<file path="src/rtl/arm_pkg.sv">
// Shared definitions for the SRAM data-memory controller: FSM encoding,
// default timing and the data-segment base address.
package arm_pkg;

  typedef enum logic [1:0] {
    IDLE = 2'd0,
    LO   = 2'd1,
    HI   = 2'd2,
    DONE = 2'd3
  } sram_state_e;

  localparam int unsigned WAIT_CYCLES_DEF = 2;
  localparam logic [31:0] DATA_BASE_DEF   = 32'd1024;

  // Byte address to 17-bit SRAM word index; addresses below the base wrap.
  function automatic logic [16:0] word_index(input logic [31:0] addr,
                                             input logic [31:0] base);
    logic [31:0] off;
    off = addr - base;
    return off[18:2];
  endfunction

endpackage

</file>
<file path="src/rtl/mem_sram_ctrl.sv">
// 32-bit load/store front end for a 16-bit SRAM: each access is split into a
// low and a high half-word phase, each lasting WAIT_CYCLES clocks.
module mem_sram_ctrl
  import arm_pkg::*;
#(
  parameter int unsigned WAIT_CYCLES = WAIT_CYCLES_DEF,
  parameter logic [31:0] DATA_BASE   = DATA_BASE_DEF
) (
  input  logic        clk,
  input  logic        rst,
  input  logic        mem_r_en,
  input  logic        mem_w_en,
  input  logic [31:0] alu_res,
  input  logic [31:0] val_Rm,
  output logic [31:0] rdata,
  output logic        ready,
  output logic [17:0] sram_addr,
  output logic [15:0] sram_dq_out,
  output logic        sram_dq_oe,
  input  logic [15:0] sram_dq_in,
  output logic        sram_we_n
);

  localparam logic [3:0] WAIT_LAST = 4'(WAIT_CYCLES - 1);

  sram_state_e state_q;
  logic [3:0]  cnt_q;
  logic        wr_q;
  logic [16:0] wa_q;
  logic [15:0] data_hi_q;
  logic [31:0] rdata_q;
  logic [17:0] addr_q;
  logic [15:0] dq_out_q;
  logic        dq_oe_q;
  logic        we_n_q;

  logic        req;
  logic [16:0] wa_d;

  assign req  = mem_r_en | mem_w_en;
  assign wa_d = word_index(alu_res, DATA_BASE);

  // SRAM pins are registered so each phase drives them for its full duration;
  // a write wins when both enables are high.
  always_ff @(posedge clk or negedge rst) begin
    if (!rst) begin
      state_q   <= IDLE;
      cnt_q     <= '0;
      wr_q      <= 1'b0;
      wa_q      <= '0;
      data_hi_q <= '0;
      rdata_q   <= '0;
      addr_q    <= '0;
      dq_out_q  <= '0;
      dq_oe_q   <= 1'b0;
      we_n_q    <= 1'b1;
    end else begin
      unique case (state_q)
        IDLE: begin
          if (req) begin
            state_q   <= LO;
            cnt_q     <= WAIT_LAST;
            wr_q      <= mem_w_en;
            wa_q      <= wa_d;
            data_hi_q <= val_Rm[31:16];
            addr_q    <= {wa_d, 1'b0};
            dq_oe_q   <= mem_w_en;
            we_n_q    <= ~mem_w_en;
            if (mem_w_en) dq_out_q <= val_Rm[15:0];
          end
        end
        LO: begin
          if (cnt_q == 4'd0) begin
            state_q <= HI;
            cnt_q   <= WAIT_LAST;
            addr_q  <= {wa_q, 1'b1};
            if (wr_q) dq_out_q <= data_hi_q;
            else      rdata_q[15:0] <= sram_dq_in;
          end else begin
            cnt_q <= cnt_q - 4'd1;
          end
        end
        HI: begin
          if (cnt_q == 4'd0) begin
            state_q <= DONE;
            dq_oe_q <= 1'b0;
            we_n_q  <= 1'b1;
            if (!wr_q) rdata_q[31:16] <= sram_dq_in;
          end else begin
            cnt_q <= cnt_q - 4'd1;
          end
        end
        DONE:    state_q <= IDLE;
        default: state_q <= IDLE;
      endcase
    end
  end

  assign ready       = (state_q == DONE) | ((state_q == IDLE) & ~req);
  assign rdata       = rdata_q;
  assign sram_addr   = addr_q;
  assign sram_dq_out = dq_out_q;
  assign sram_dq_oe  = dq_oe_q;
  assign sram_we_n   = we_n_q;

endmodule

</file>
<file path="config.mk">
export PLATFORM = ihp-sg13g2
export DESIGN_NAME = mem_sram_ctrl
export DESIGN_NICKNAME = d
export VERILOG_FILES = /design/src/rtl/arm_pkg.sv /design/src/rtl/mem_sram_ctrl.sv
export SDC_FILE = /design/constraint.sdc
export NUM_CORES = 1
export LEC_CHECK = 0
export BUFFER_PORTS_ARGS = -buffer_cell sg13g2_buf_1
export CORE_AREA = 18 18 192 109
export CTS_BUF_LIST = sg13g2_buf_4
export DETAILED_ROUTE_END_ITERATION = 10
export DIE_AREA = 0 0 210 127
export PLACE_DENSITY = 0.95
export RECOVER_POWER = 25
export SETUP_SLACK_MARGIN = 0.4
export SLEW_MARGIN = 30
export SYNTH_ARGS = -nofsm -noshare
export SYNTH_HDL_FRONTEND = slang
export SYNTH_SLANG_ARGS = --single-unit
export TNS_END_PERCENT = 20
</file>
<file path="constraint.sdc">
create_clock -name clk -period 1.95 [get_ports clk]
set_input_delay 0.39 -clock clk [delete_from_list [all_inputs] [get_ports clk]]
set_output_delay 0.39 -clock clk [all_outputs]
set_load 0.01 [all_outputs]
</file>
<file path="ihp-sg13g2_excerpts/config.mk">
# From ihp-sg13g2/config.mk (excerpt)
# A value set with ?= is a default, which the design's own settings replace.
export DONT_USE_CELLS += \
sg13g2_lgcp_1 \
sg13g2_sighold \
sg13g2_slgcp_1 \
sg13g2_dfrbp_2
export MIN_ROUTING_LAYER    ?= Metal2
export MAX_ROUTING_LAYER    ?= Metal5
</file>
<file path="ihp-sg13g2_excerpts/tech.lef">
# From ihp-sg13g2/lef/sg13g2_tech.lef (excerpt)
LAYER Metal1
  TYPE ROUTING ;
  DIRECTION HORIZONTAL ;
  PITCH 0.42 ;
  WIDTH 0.16 ;
END Metal1
LAYER Metal2
  TYPE ROUTING ;
  DIRECTION VERTICAL ;
  PITCH 0.48 ;
  WIDTH 0.20 ;
END Metal2
LAYER Metal3
  TYPE ROUTING ;
  DIRECTION HORIZONTAL ;
  PITCH 0.42 ;
  WIDTH 0.20 ;
END Metal3
LAYER Metal4
  TYPE ROUTING ;
  DIRECTION VERTICAL ;
  PITCH 0.48 ;
  WIDTH 0.20 ;
END Metal4
LAYER Metal5
  TYPE ROUTING ;
  DIRECTION HORIZONTAL ;
  PITCH 0.42 ;
  WIDTH 0.20 ;
END Metal5
# From ihp-sg13g2/lef/sg13g2_stdcell.lef (excerpt)
SITE CoreSite
  CLASS CORE ;
  SIZE 0.48 BY 3.78 ;
END CoreSite
</file>
<file path="ihp-sg13g2_excerpts/setRC.tcl">
# From ihp-sg13g2/setRC.tcl (excerpt)
# Resistance in kohm and capacitance in pF, per um of wire. Final timing uses extracted values instead.
set_layer_rc -layer Metal2 -resistance 2.53519E-03 -capacitance 1.69121E-04
set_layer_rc -layer Metal3 -resistance 1.54329E-03 -capacitance 1.82832E-04
set_layer_rc -layer Metal4 -resistance 6.31424E-04 -capacitance 1.66454E-04
set_layer_rc -layer Metal5 -resistance 6.84051E-04 -capacitance 8.57431E-05
set_wire_rc -signal -resistance 2.07259E-03 -capacitance 1.73072E-04
set_wire_rc -clock -resistance 2.48603E-03 -capacitance 1.44812E-04
</file>
<file path="ihp-sg13g2_excerpts/cells.lib">
/* Parts of the Liberty data used for synthesis and timing (excerpt, values as in the source). It
   holds, for a selection of cell families, the type with the most instances after synthesis of run
   1. It also covers part of the worst setup path after layout of run 1. Delay tables are given for
   some arcs of that path. Where several tables fit an arc's edges, the slowest sets its delay;
   tables that set no delay on this path are left out. Other cells, attributes and tables are
   omitted. */
/* ihp-sg13g2/lib/sg13g2_stdcell_typ_1p20V_25C.lib */
library (sg13g2_stdcell_typ_1p20V_25C) {
  delay_model : table_lookup;
  capacitive_load_unit (1,pf);
  leakage_power_unit : "1pW";
  time_unit : "1ns";
  voltage_unit : "1V";
  nom_temperature : 25;
  nom_voltage : 1.2;
  operating_conditions (sg13g2_stdcell_typ_1p20V_25C) {
    process : 1;
    temperature : 25;
    voltage : 1.2;
  }
  lu_table_template (TIMING_DELAY_7x7ds1) {
    variable_1 : input_net_transition;
    variable_2 : total_output_net_capacitance;
  }
  cell (sg13g2_a21o_2) {
    area : 14.5152;
    pin (X) {
      direction : "output";
      function : "((A1*A2)+B1)";
      timing () {
        related_pin : "B1";
        timing_sense : positive_unate;
        timing_type : combinational;
        when : "(A1 * !A2)";
        cell_rise (TIMING_DELAY_7x7ds1) {
          index_1 ("0.0186, 0.0966, 0.174, 0.3294, 0.6408, 1.263, 2.5074");
          index_2 ("0.001, 0.0468, 0.078, 0.1296, 0.216, 0.36, 0.6");
          values ( \
            "0.0559497, 0.12724, 0.17081, 0.242175, 0.36196, 0.560816, 0.892593", \
            "0.0929691, 0.166065, 0.209562, 0.281141, 0.400751, 0.600104, 0.931839", \
            "0.116477, 0.192599, 0.236003, 0.307683, 0.427082, 0.626309, 0.957979", \
            "0.149992, 0.231848, 0.275204, 0.346753, 0.466108, 0.665143, 0.996747", \
            "0.194783, 0.289152, 0.332659, 0.402665, 0.522355, 0.72104, 1.05255", \
            "0.253014, 0.365763, 0.410453, 0.481273, 0.60012, 0.798802, 1.12994", \
            "0.320833, 0.45917, 0.509828, 0.582856, 0.70126, 0.899813, 1.23009" \
          );
        }
      }
    }
    pin (A1) {
      direction : "input";
      capacitance : 0.00289873;
    }
    pin (A2) {
      direction : "input";
      capacitance : 0.00289238;
    }
    pin (B1) {
      direction : "input";
      capacitance : 0.00274853;
    }
  }
  cell (sg13g2_a21oi_1) {
    area : 9.072;
    cell_leakage_power : 114.477;
    pin (Y) {
      direction : "output";
      function : "!((A1*A2)+B1)";
    }
    pin (A1) {
      direction : "input";
      capacitance : 0.00301392;
    }
    pin (A2) {
      direction : "input";
      capacitance : 0.00304949;
    }
    pin (B1) {
      direction : "input";
      capacitance : 0.00287829;
    }
  }
  cell (sg13g2_dfrbpq_1) {
    area : 48.9888;
    cell_leakage_power : 510.516;
    pin (Q) {
      direction : "output";
      function : "IQ";
      timing () {
        related_pin : "CLK";
        timing_sense : non_unate;
        timing_type : rising_edge;
        cell_fall (TIMING_DELAY_7x7ds1) {
          index_1 ("0.0186, 0.0966, 0.174, 0.3294, 0.6408, 1.263, 2.5074");
          index_2 ("0.001, 0.0234, 0.039, 0.0648, 0.108, 0.18, 0.3");
          values ( \
            "0.154285, 0.209118, 0.243731, 0.300859, 0.396453, 0.555453, 0.820278", \
            "0.191894, 0.246853, 0.281603, 0.338701, 0.434144, 0.593605, 0.857955", \
            "0.217177, 0.272107, 0.306819, 0.363899, 0.459339, 0.618299, 0.883161", \
            "0.253708, 0.308658, 0.343414, 0.400468, 0.495945, 0.654813, 0.919667", \
            "0.304544, 0.359502, 0.394272, 0.451322, 0.546755, 0.705678, 0.97054", \
            "0.373717, 0.428682, 0.463415, 0.520528, 0.615938, 0.774976, 1.03977", \
            "0.460282, 0.51517, 0.549932, 0.607023, 0.702482, 0.861511, 1.12629" \
          );
        }
      }
    }
    pin (CLK) {
      direction : "input";
      capacitance : 0.00276968;
    }
    pin (D) {
      direction : "input";
      capacitance : 0.00141962;
    }
    pin (RESET_B) {
      direction : "input";
      capacitance : 0.00508666;
    }
    ff (IQ,IQN) {
      clear : "RESET_B'";
      clocked_on : "CLK";
      next_state : "D";
    }
  }
  cell (sg13g2_mux2_1) {
    area : 18.144;
    cell_leakage_power : 246.339;
    pin (X) {
      direction : "output";
      function : "(!S*A0)+(S*A1)";
    }
    pin (A0) {
      direction : "input";
      capacitance : 0.00278055;
    }
    pin (A1) {
      direction : "input";
      capacitance : 0.00288461;
    }
    pin (S) {
      direction : "input";
      capacitance : 0.00505031;
    }
  }
  cell (sg13g2_nand2_1) {
    area : 7.2576;
    cell_leakage_power : 81.2456;
    pin (Y) {
      direction : "output";
      function : "!(A*B)";
    }
    pin (A) {
      direction : "input";
      capacitance : 0.00288593;
    }
    pin (B) {
      direction : "input";
      capacitance : 0.00297812;
    }
  }
}
</file>
[Yosys cells after proc, flatten, opt, wreduce, memory -nomap -nowiden]
Cells that the tools add are included.
Storage, ports and cells
  bits in registers: 108
  bits of input ports: 84
  output and inout bits: 69
  logic and storage cells: 63
Operators by class
  $add $sub $neg: 2
  equality and inequality tests: 9
  muxes and demuxes: 22
  bitwise operators: 6
  reductions and logical operators: 13
Operators by type and width (number)
  $mux 16: 4
  $mux 18: 2
  $pmux 18 s2: 1
  $pmux 16 s2: 1
  $sub 19x11->19 const B: 1
  $reduce_and 3->1: 6
  $mux 4: 3
  $ne 2x2->1 const B: 6
  $pmux 4 s3: 1
  $pmux 2 s4: 1
  $mux 2: 3
  $reduce_and 5->1: 1
  $eq 2x2->1 const B: 2
  $logic_not 4->1: 1
  $mux 1: 4
  $pmux 1 s2: 2
  $reduce_bool 2->1: 2
  $sub 4x1->4 const B: 1
  $not 1->1: 3
  $reduce_bool 3->1: 1
  $eq 2x1->1 const B: 1
  $logic_not 2->1: 1
  $or 1x1->1: 2
  $reduce_and 2->1: 1
  $and 1x1->1: 1

[Logic depth before layout (Yosys ltp)]
Gate-level depths: netlist of run 1.
  depth in word-level cells: 4
  gate-level depth with buffers: 8
  mapped depth without buffers: 4

[Least setup slack after synthesis of run 1]
No wires, ideal clock.
  path type: input -> register
  from: in alu_res[10]
  to: reg addr_q[17], in the netlist sram_addr[17]
  setup time: 0.139 ns
  arrival time: 1.085 ns
  data required time: 1.811 ns
  slack: 0.727 ns
  stages on the path: 4
  path buffers: 0
  cells stage by stage: nor4_1 nand3b_1 xor2_1 a221oi_1
On the way
  word-level cells in the longest chain between the ends: 3
RTL lines
  from (decl): RTL line mem_sram_ctrl.sv:13  | input logic [31:0] alu_res,
  $sub 19x11->19: RTL line arm_pkg.sv:19  | off = addr - base;
  $mux 18: RTL line mem_sram_ctrl.sv:60  | if (req) begin
  $pmux 18 s2: RTL line mem_sram_ctrl.sv:58  | unique case (state_q)
  to (signal assigned): RTL line mem_sram_ctrl.sv:66  | addr_q <= {wa_d, 1'b0};
  to (signal assigned): RTL line mem_sram_ctrl.sv:76  | addr_q <= {wa_q, 1'b1};
  to (decl): RTL line mem_sram_ctrl.sv:32  | logic [17:0] addr_q;
No other way between the ends. The select of a mux whose other input is x is not followed.
A chain may end at the register's enable or synchronous reset.

[Final worst setup path of run 1]
  from: reg state_q[1]
  to: out ready
On the way
  word-level cells in the longest chain between the ends: 3
  elaborated cells between the ends (all ways): 4
  classes of those cells: eq/ne (1); bitwise (2); reduce/logical (1)
RTL lines
  from (decl): RTL line mem_sram_ctrl.sv:26  | sram_state_e state_q;
  from (signal assigned): RTL line mem_sram_ctrl.sv:47  | state_q <= IDLE;
  from (signal assigned): RTL line mem_sram_ctrl.sv:61  | state_q <= LO;
  from (signal assigned): RTL line mem_sram_ctrl.sv:74  | state_q <= HI;
  $logic_not 2->1: RTL line mem_sram_ctrl.sv:99  | assign ready = (state_q == DONE) | ((state_q == IDLE) & ~req);
  $and 1x1->1: RTL line mem_sram_ctrl.sv:99
  $or 1x1->1 (*): RTL line mem_sram_ctrl.sv:99
  to (decl): RTL line mem_sram_ctrl.sv:16  | output logic ready,
Mark *: on every way between the ends. The rest lies on a longest branch, timed or not.

[Cells and area after synthesis of run 1, for the excerpt's cell types]
Cells by type
  mux2_1: number 112, total area 2032.1 um2
  dfrbpq_1: number 108, total area 5290.8 um2
  a21oi_1: number 13, total area 117.9 um2
  nand2_1: number 12, total area 87.1 um2
  types not in the excerpt (23): number 96, total area 988.7 um2
  all cells: number 341, total area 8516.7 um2

[Worst setup path after layout of run 1, arc by arc]
Extracted parasitics: loads include the wires, and delays are computed at the effective capacitance, not at the whole load.
Start of the path
  path type: register -> output
  launch clock arrival: 0.2878 ns
Arc by arc
  dfrbpq_1: arc CLK->Q, edges rise->fall, wire delay to the input 0.0000 ns, input slew 0.0487 ns, load capacitance 0.0129 pF, cell delay 0.1979 ns, arrival at the output 0.4857 ns
  buf_2: arc A->X, edges fall->fall, wire delay to the input 0.0002 ns, input slew 0.0480 ns, load capacitance 0.0426 pF, cell delay 0.1302 ns, arrival at the output 0.6162 ns
  nor4_1: arc A->Y, edges fall->rise, wire delay to the input 0.0011 ns, input slew 0.0780 ns, load capacitance 0.0063 pF, cell delay 0.1979 ns, arrival at the output 0.8152 ns
  a21o_2: arc B1->X, edges rise->rise, wire delay to the input 0.0001 ns, input slew 0.1642 ns, load capacitance 0.0244 pF, cell delay 0.1521 ns, arrival at the output 0.9673 ns
  buf_1: arc A->X, edges rise->rise, wire delay to the input 0.0003 ns, input slew 0.0660 ns, load capacitance 0.0153 pF, cell delay 0.1118 ns, arrival at the output 1.0795 ns
At the end point
  arrival time: 1.0798 ns
  data required time: 1.5600 ns
  slack: 0.4802 ns

==> results of run 1 <==
[worst max-delay path, stage by stage, from the launching register on]
cell and delay [ns]:
dfrbpq_1 0.20, buf_2 0.13, nor4_1 0.20, a21o_2 0.15, buf_1 0.11
[how the worst min path moves through the flow]
stage,start,to,slack [ns],depth (start not counted)
after detailed placement,sram_addr[12]$_DFFE_PN0P_,sram_addr[12]$_DFFE_PN0P_,0.28,2
after global placement,sram_addr[13]$_DFFE_PN0P_,sram_addr[13]$_DFFE_PN0P_,0.27,2
after floorplan,wa_q[10]$_DFFE_PN0P_,wa_q[10]$_DFFE_PN0P_,0.26,2
after global routing,val_Rm[18],data_hi_q[2]$_DFFE_PN0P_,0.25,2
final,val_Rm[22],data_hi_q[6]$_DFFE_PN0P_,0.28,2
after CTS,val_Rm[31],data_hi_q[15]$_DFFE_PN0P_,0.26,2
[sequential cells by signal, indices dropped and copies added, names as in the netlist]
name / flops
cnt_q: 4
data_hi_q: 16
rdata: 32
sram_addr: 18
sram_dq_oe: 1
sram_dq_out: 16
sram_we_n: 1
state_q: 2
wa_q: 17
wr_q: 1
[what timing repair did]
item	CTS	global route
resized for setup	0	2
hold buffers	0	0
setup buffers	0	3
setup endpoints to repair	0	36
[layer usage]
layer	GRT usage [%]	wire length, um
Metal5	0	21
Metal4	0	229
Metal3	14.3	7870
Metal2	19.3	8330
[cell families (layout without fill, tap and decap cells)]
group	after synthesis	in the layout	share of synthesized area [%]
and+or+nand+nor	53	53	5.52
DFF	108	108	62.1
muxes	112	112	23.9
xor gates and xnor gates	7	7	1.19
AOI/OAI and AO/OA	36	36	4.39
buffers and inverters	25	214	2.92
[Yosys cell counts]
cell type	number
a21o_1	4
a21oi_1	13
a21oi_2	1
a221oi_1	4
a22oi_1	3
and2_1	2
buf_1	3
buf_2	7
buf_4	3
buf_8	3
dfrbpq_1	108
inv_1	9
mux2_1	112
nand2_1	12
nand2b_1	8
nand3_1	2
nand3b_1	1
nor2_1	10
nor2b_1	5
nor3_1	6
nor3_2	2
nor4_1	3
o21ai_1	11
or2_1	1
or4_1	1
xnor2_1	2
xor2_1	5
[power breakdown]
part	internal (mW)	total, mW	switching, mW
Clock	0.325	0.771	0.445
Sequential	4.50	4.88	0.384
Combinational	1.38	2.55	1.17
[stage by stage]
stage          hold slack, ns  total power [mW]
2_1_floorplan           0.263              6.58
3_3_place_gp            0.274              7.32
3_5_place_dp            0.277              7.47
4_1_cts                 0.263              8.23
5_1_grt                 0.246              8.64
6_report                0.281              8.21
[cell type report]
class	count	area [um2]	share of cell area, %
multi-input combinational	208	2980	30.0
clock buffer	17	247	2.48
inverter	9	49.0	0.493
timing repair buffer	184	1350	13.6
clock inverter	4	21.8	0.219
sequential	108	5290	53.2
==> results.md, run 1 <==
* Worst Path Required at 1.56 ns
* Gr usage total at 8.24%
* CTS tree: built
* Worst Tran Pin Value at 0.438 ns
* Area after DPL at 0.00964 mm2
* Syn_area_per_cell at 25.0 um2
* Critical Path AT at 1.08 ns
* Synthesized net count at 425
* Post-route cell area at 0.00994 mm2
* Seq cells post-synth at 108
* Global placement routability congestion at 0.592
* Most frequent cells in the layout: buf_1 (179), mux2_1 (112), dfrbpq_1 (108)
* Leakage at 384 nW
* Boundary pin count at 153
* Run status: complete, but fails checks
* First-pass GRT wire length at 24.9 mm
* Yosys top cell by area: dfrbpq_1
* DRT iter0 DRCs at 160
* Warnings, synthesis at 1
* Worst Skew at 0.00697 ns
* Initial antenna violation count at 0
* Final antenna-violating net count at 0
* Ant diodes at 0
* Hold Crit Class: input pin to register
* Chip width at 210 um
* Placeable Area at 0.0151 mm2
* Max Slew Vio Count at 0
* Largest net degree at the start of global routing at 17
* Root Driver: buf_4
* Post-synth cell types at 27
* Layout Cells excl Fill at 530
* Pins over their fanout limit at 1
* Share of layout cells above drive strength 1 at 4.91%
* NumNets Final at 612
* Setup crit start: state_q[1]$_DFFE_PN0P_
* Register area share after synthesis at 62.1%
* Max frequency at 0.680 GHz
* Final Hold Viols at 0
* Reg2Reg Capture Point: rdata[20]$_DFFE_PN0P_
* Filler cell count at 708
* GRT overflow at 0
* Setup tns final at 0 ns
* CTS Buffer Depth at 2
* Pre-antenna DRT Iters at 4
* Post-layout util at 65.8%
* Row count at 23
* Crit Path Max Fanout at 8
* Drt via density at 6.12
* Maxcap violations at 0
* RSZ-0062 raised after global routing: false
* Final setup violation count at 0
* Drc violations at 0
* Critical Path Source Type: register
* Failing checks: fanout limit
* Worst Setup Slack, final at 0.480 ns
* DP Cell Count at 506
* Final Critical Period at 1.47 ns
* R2r setup slk at 0.53 ns
* DR vias at 3244
* H-tree depth at 4
* Post-Route WL at 16.5 mm
* Area contributors post-synth: dfrbpq_1 (62%), mux2_1 (24%), a21oi_1 (1.4%), o21ai_1 (1.2%), nand2_1 (1.0%)
* Sink Count at 108
* Initial Util at 56.4%
* P per Cell Area at 826 mW/mm2
* Crit. End Element: primary output
* N_taps at 0
* Hpwl dp at 13.3 mm
* Yosys top cell area share at 62.1%
* Commonest non-fill, non-tap cell in the layout: buf_1
* Clock Latency Late Sink at 0.29 ns
* Vias in the first global route at 3641
* CP Capture Point: ready
* Avg WL per Cell at 31.0 um
* Crit share post-route at 75.4%
* Mapped cell area at 0.00852 mm2
* Placement Setup Slack at 0.421 ns
* Area delta synth->final at 16.7%
* Crit Path Class: register to primary output
* Gate Count Post-Synth at 341
* Full die area at 0.0267 mm2
* Worst Reg2Reg Path Length in Cells at 4
* IO buf count at 137
* Max VDD drop at 10.1 mV
* CTS clk-pin slew, worst paths at 0.05 ns
* Total CTS buffers at 17
* Slew headroom at 82.5%
* Crit Reg-Reg Startpoint: cnt_q[0]$_DFFE_PN0P_
* Die height at 127 um
(Power assumes the default switching activity.)
==> inputs of run 2 (changes only) <==
- CORE_AREA: 18 18 192 109 -> 18 18 208 117
- DIE_AREA: 0 0 210 127 -> 0 0 226 135
- PLACE_DENSITY: 0.95 -> 0.87
- clock period: 1.95 -> 1.18 ns (I/O delays scaled with it)
==> run 2 against run 1 <==
  * The run still ends with fanout limit unresolved
  * Sequential share of layout area is 2.7 points lower
  * Design area is 5.6% higher
  * Register-to-register slack worse by 0.43 ns
  * Critical path depth is 1 higher
  * Clock-buffer cell count stayed put
  * Flip-flop and latch count stayed put
  * Routed wire length is 0.41% higher
  * Die area is 14% higher
  * Final cell count is 7.9% higher
  * Utilization is 7.2 points lower
==> results.md, run 2 (same netlist as run 1, synthesis figures left out) <==
* Critical Path Source Type: register (unchanged)
* Chip width at 226 um (was 210 um)
* Most frequent cells in the layout: buf_1 (183), mux2_1 (112), dfrbpq_1 (105) (was buf_1 (179), mux2_1 (112), dfrbpq_1 (108))
* CTS Buffer Depth at 2 (unchanged)
* Wl on Metal2 at 10.0 mm (was 8.33 mm)
* CTS tree: built (unchanged)
* H-tree depth at 4 (unchanged)
* Critical Path AT at 1.26 ns (was 1.08 ns)
* Vias in the first global route at 3511 (was 3641)
* WL Metal3 at 6.04 mm (was 7.87 mm)
* DP Cell Count at 521 (was 506)
* Post-Route WL at 16.5 mm (about the same)
* Placement Setup Slack at -0.0113 ns (was 0.421 ns)
* Sink Count at 108 (unchanged)
* Clock Latency Late Sink at 0.29 ns (about the same)
* Crit Reg-Reg Startpoint: cnt_q[0]$_DFFE_PN0P_ (unchanged)
* Largest net degree at the start of global routing at 17 (unchanged)
* Setup crit start: cnt_q[0]$_DFFE_PN0P_ (was state_q[1]$_DFFE_PN0P_)
* Full die area at 0.0305 mm2 (was 0.0267 mm2)
* Crit share post-route at 91.8%
* Commonest non-fill, non-tap cell in the layout: buf_1 (unchanged)
* Die height at 135 um (was 127 um)
* Initial antenna violation count at 0 (unchanged)
* Maxcap violations at 0 (unchanged)
* P per Cell Area at 1340 mW/mm2 (was 826 mW/mm2)
* Ant diodes at 0 (unchanged)
* Total CTS buffers at 17 (unchanged)
* Worst Tran Pin Value at 0.256 ns (was 0.438 ns)
* Initial Util at 47.5% (was 56.4%)
* Worst hold slack at 0.124 ns (was 0.281 ns)
* CTS clk-pin slew, worst paths at 0.05 ns (about the same)
* Pre-antenna DRT Iters at 4 (unchanged)
* Max reg flops at 32 (unchanged)
* Drt via density at 5.74 (was 6.12)
* Max VDD drop at 10.6 mV (was 10.1 mV)
* Root Driver: buf_4 (unchanged)
* Max frequency at 0.923 GHz
* Leakage at 533 nW (was 384 nW)
* Drc violations at 0 (unchanged)
* Row count at 25 (was 23)
* Crit. End Element: register (was primary output)
* RSZ-0062 raised after global routing: true (was false)
* Setup tns final at 0 ns (unchanged)
* Final setup violation count at 0 (unchanged)
* Crit Path Class: register to register (was register to primary output)
* Share of layout cells above drive strength 1 at 10.1% (was 4.91%)
* Avg WL per Cell at 28.9 um (was 31.0 um)
* DRT iter0 DRCs at 205 (was 160)
* IO buf count at 137 (unchanged)
* Area after DPL at 0.00998 mm2 (was 0.00964 mm2)
* NumNets Final at 643 (was 612)
* Final antenna-violating net count at 0 (unchanged)
* HP Start: val_Rm[30] (was val_Rm[22])
* Final Hold Viols at 0 (unchanged)
* Hpwl dp at 13.1 mm (was 13.3 mm)
* Slew headroom at 89.8% (was 82.5%)
* Global placement routability congestion at 0.479 (was 0.592)
* Run status: complete, but fails checks (unchanged)
* Area delta synth->final at 23.2% (was 16.7%)
* Failing checks: fanout limit (unchanged)
* Post-route cell area at 0.0105 mm2 (was 0.00994 mm2)
* Placeable Area at 0.0179 mm2 (was 0.0151 mm2)
* Final Critical Period at 1.08 ns
* Hold Buf Count CTS at 0 (unchanged)
* Post-layout util at 58.5% (was 65.8%)
* Total power at 14.0 mW (was 8.21 mW)
* Hold Crit Class: input pin to register (unchanged)
* DR vias at 3285 (was 3244)
* GRT overflow at 0 (unchanged)
* Worst Skew at 0.00641 ns (was 0.00697 ns)
* Layout Cells excl Fill at 572 (was 530)
* N_taps at 0 (unchanged)
* Crit Path Max Fanout at 7 (was 8)
* Worst Path Required at 1.36 ns (was 1.56 ns)
* Routed Metal4 length at 427 um (was 229 um)
* Pins over their fanout limit at 1 (unchanged)
* Gr usage total at 7.16% (was 8.24%)
* Max Slew Vio Count at 0 (unchanged)
* Boundary pin count at 153 (unchanged)
* First-pass GRT wire length at 24.6 mm (was 24.9 mm)
* Worst Setup Slack, final at 0.0967 ns (was 0.480 ns)
## run 2: what timing repair did
action,CTS,global route
gates cloned,0,0
setup buffers,12,7
resized for setup,14,3
setup endpoints to repair,176,176
hold endpoints to repair,0,0
pin swaps,4,2
## run 2: cell type report
type	count	area (um2)
clock buffer	17	247
clock inverter	15	81.6
fill	907	7430
inverter	9	49.0
multi-input combinational	208	3000
sequential	108	5300
timing repair buffer	215	1810
## run 2: metal layers
layer	up-vias	GRT usage, %	share of wire [%]
Metal1	1747	-	-
Metal2	1482	19.8	61
Metal3	54	9.99	37
Metal4	2	0.165	2.6
Metal5	-	0	0.19
## run 2: final timing paths
path / to / slack [ns] / cells after the start
worst max-delay path: rdata[15]$_DFFE_PN0P_ / 0.1 / 5
worst min-delay path: data_hi_q[14]$_DFFE_PN0P_ / 0.12 / 2
worst max register to register: rdata[15]$_DFFE_PN0P_ / 0.1 / 5
worst min register to register: wa_q[8]$_DFFE_PN0P_ / 0.30 / 2
max in group asynchronous: sram_addr[1]$_DFFE_PN0P_ / 0.37 / 3
min in group asynchronous: sram_addr[15]$_DFFE_PN0P_ / 0.25 / 1
## run 2: report_power, final
part	internal [mW]	switching, mW
Clock	0.566	0.778
Sequential	7.44	0.601
Combinational	2.69	1.98
Total	10.7	3.36
## run 2: worst max-delay path: stages (launching register included)
cell and delay [ns]:
dfrbpq_1 0.20, or4_1 0.28, nor3_2 0.12, buf_2 0.12
buf_8 0.09, mux2_1 0.16
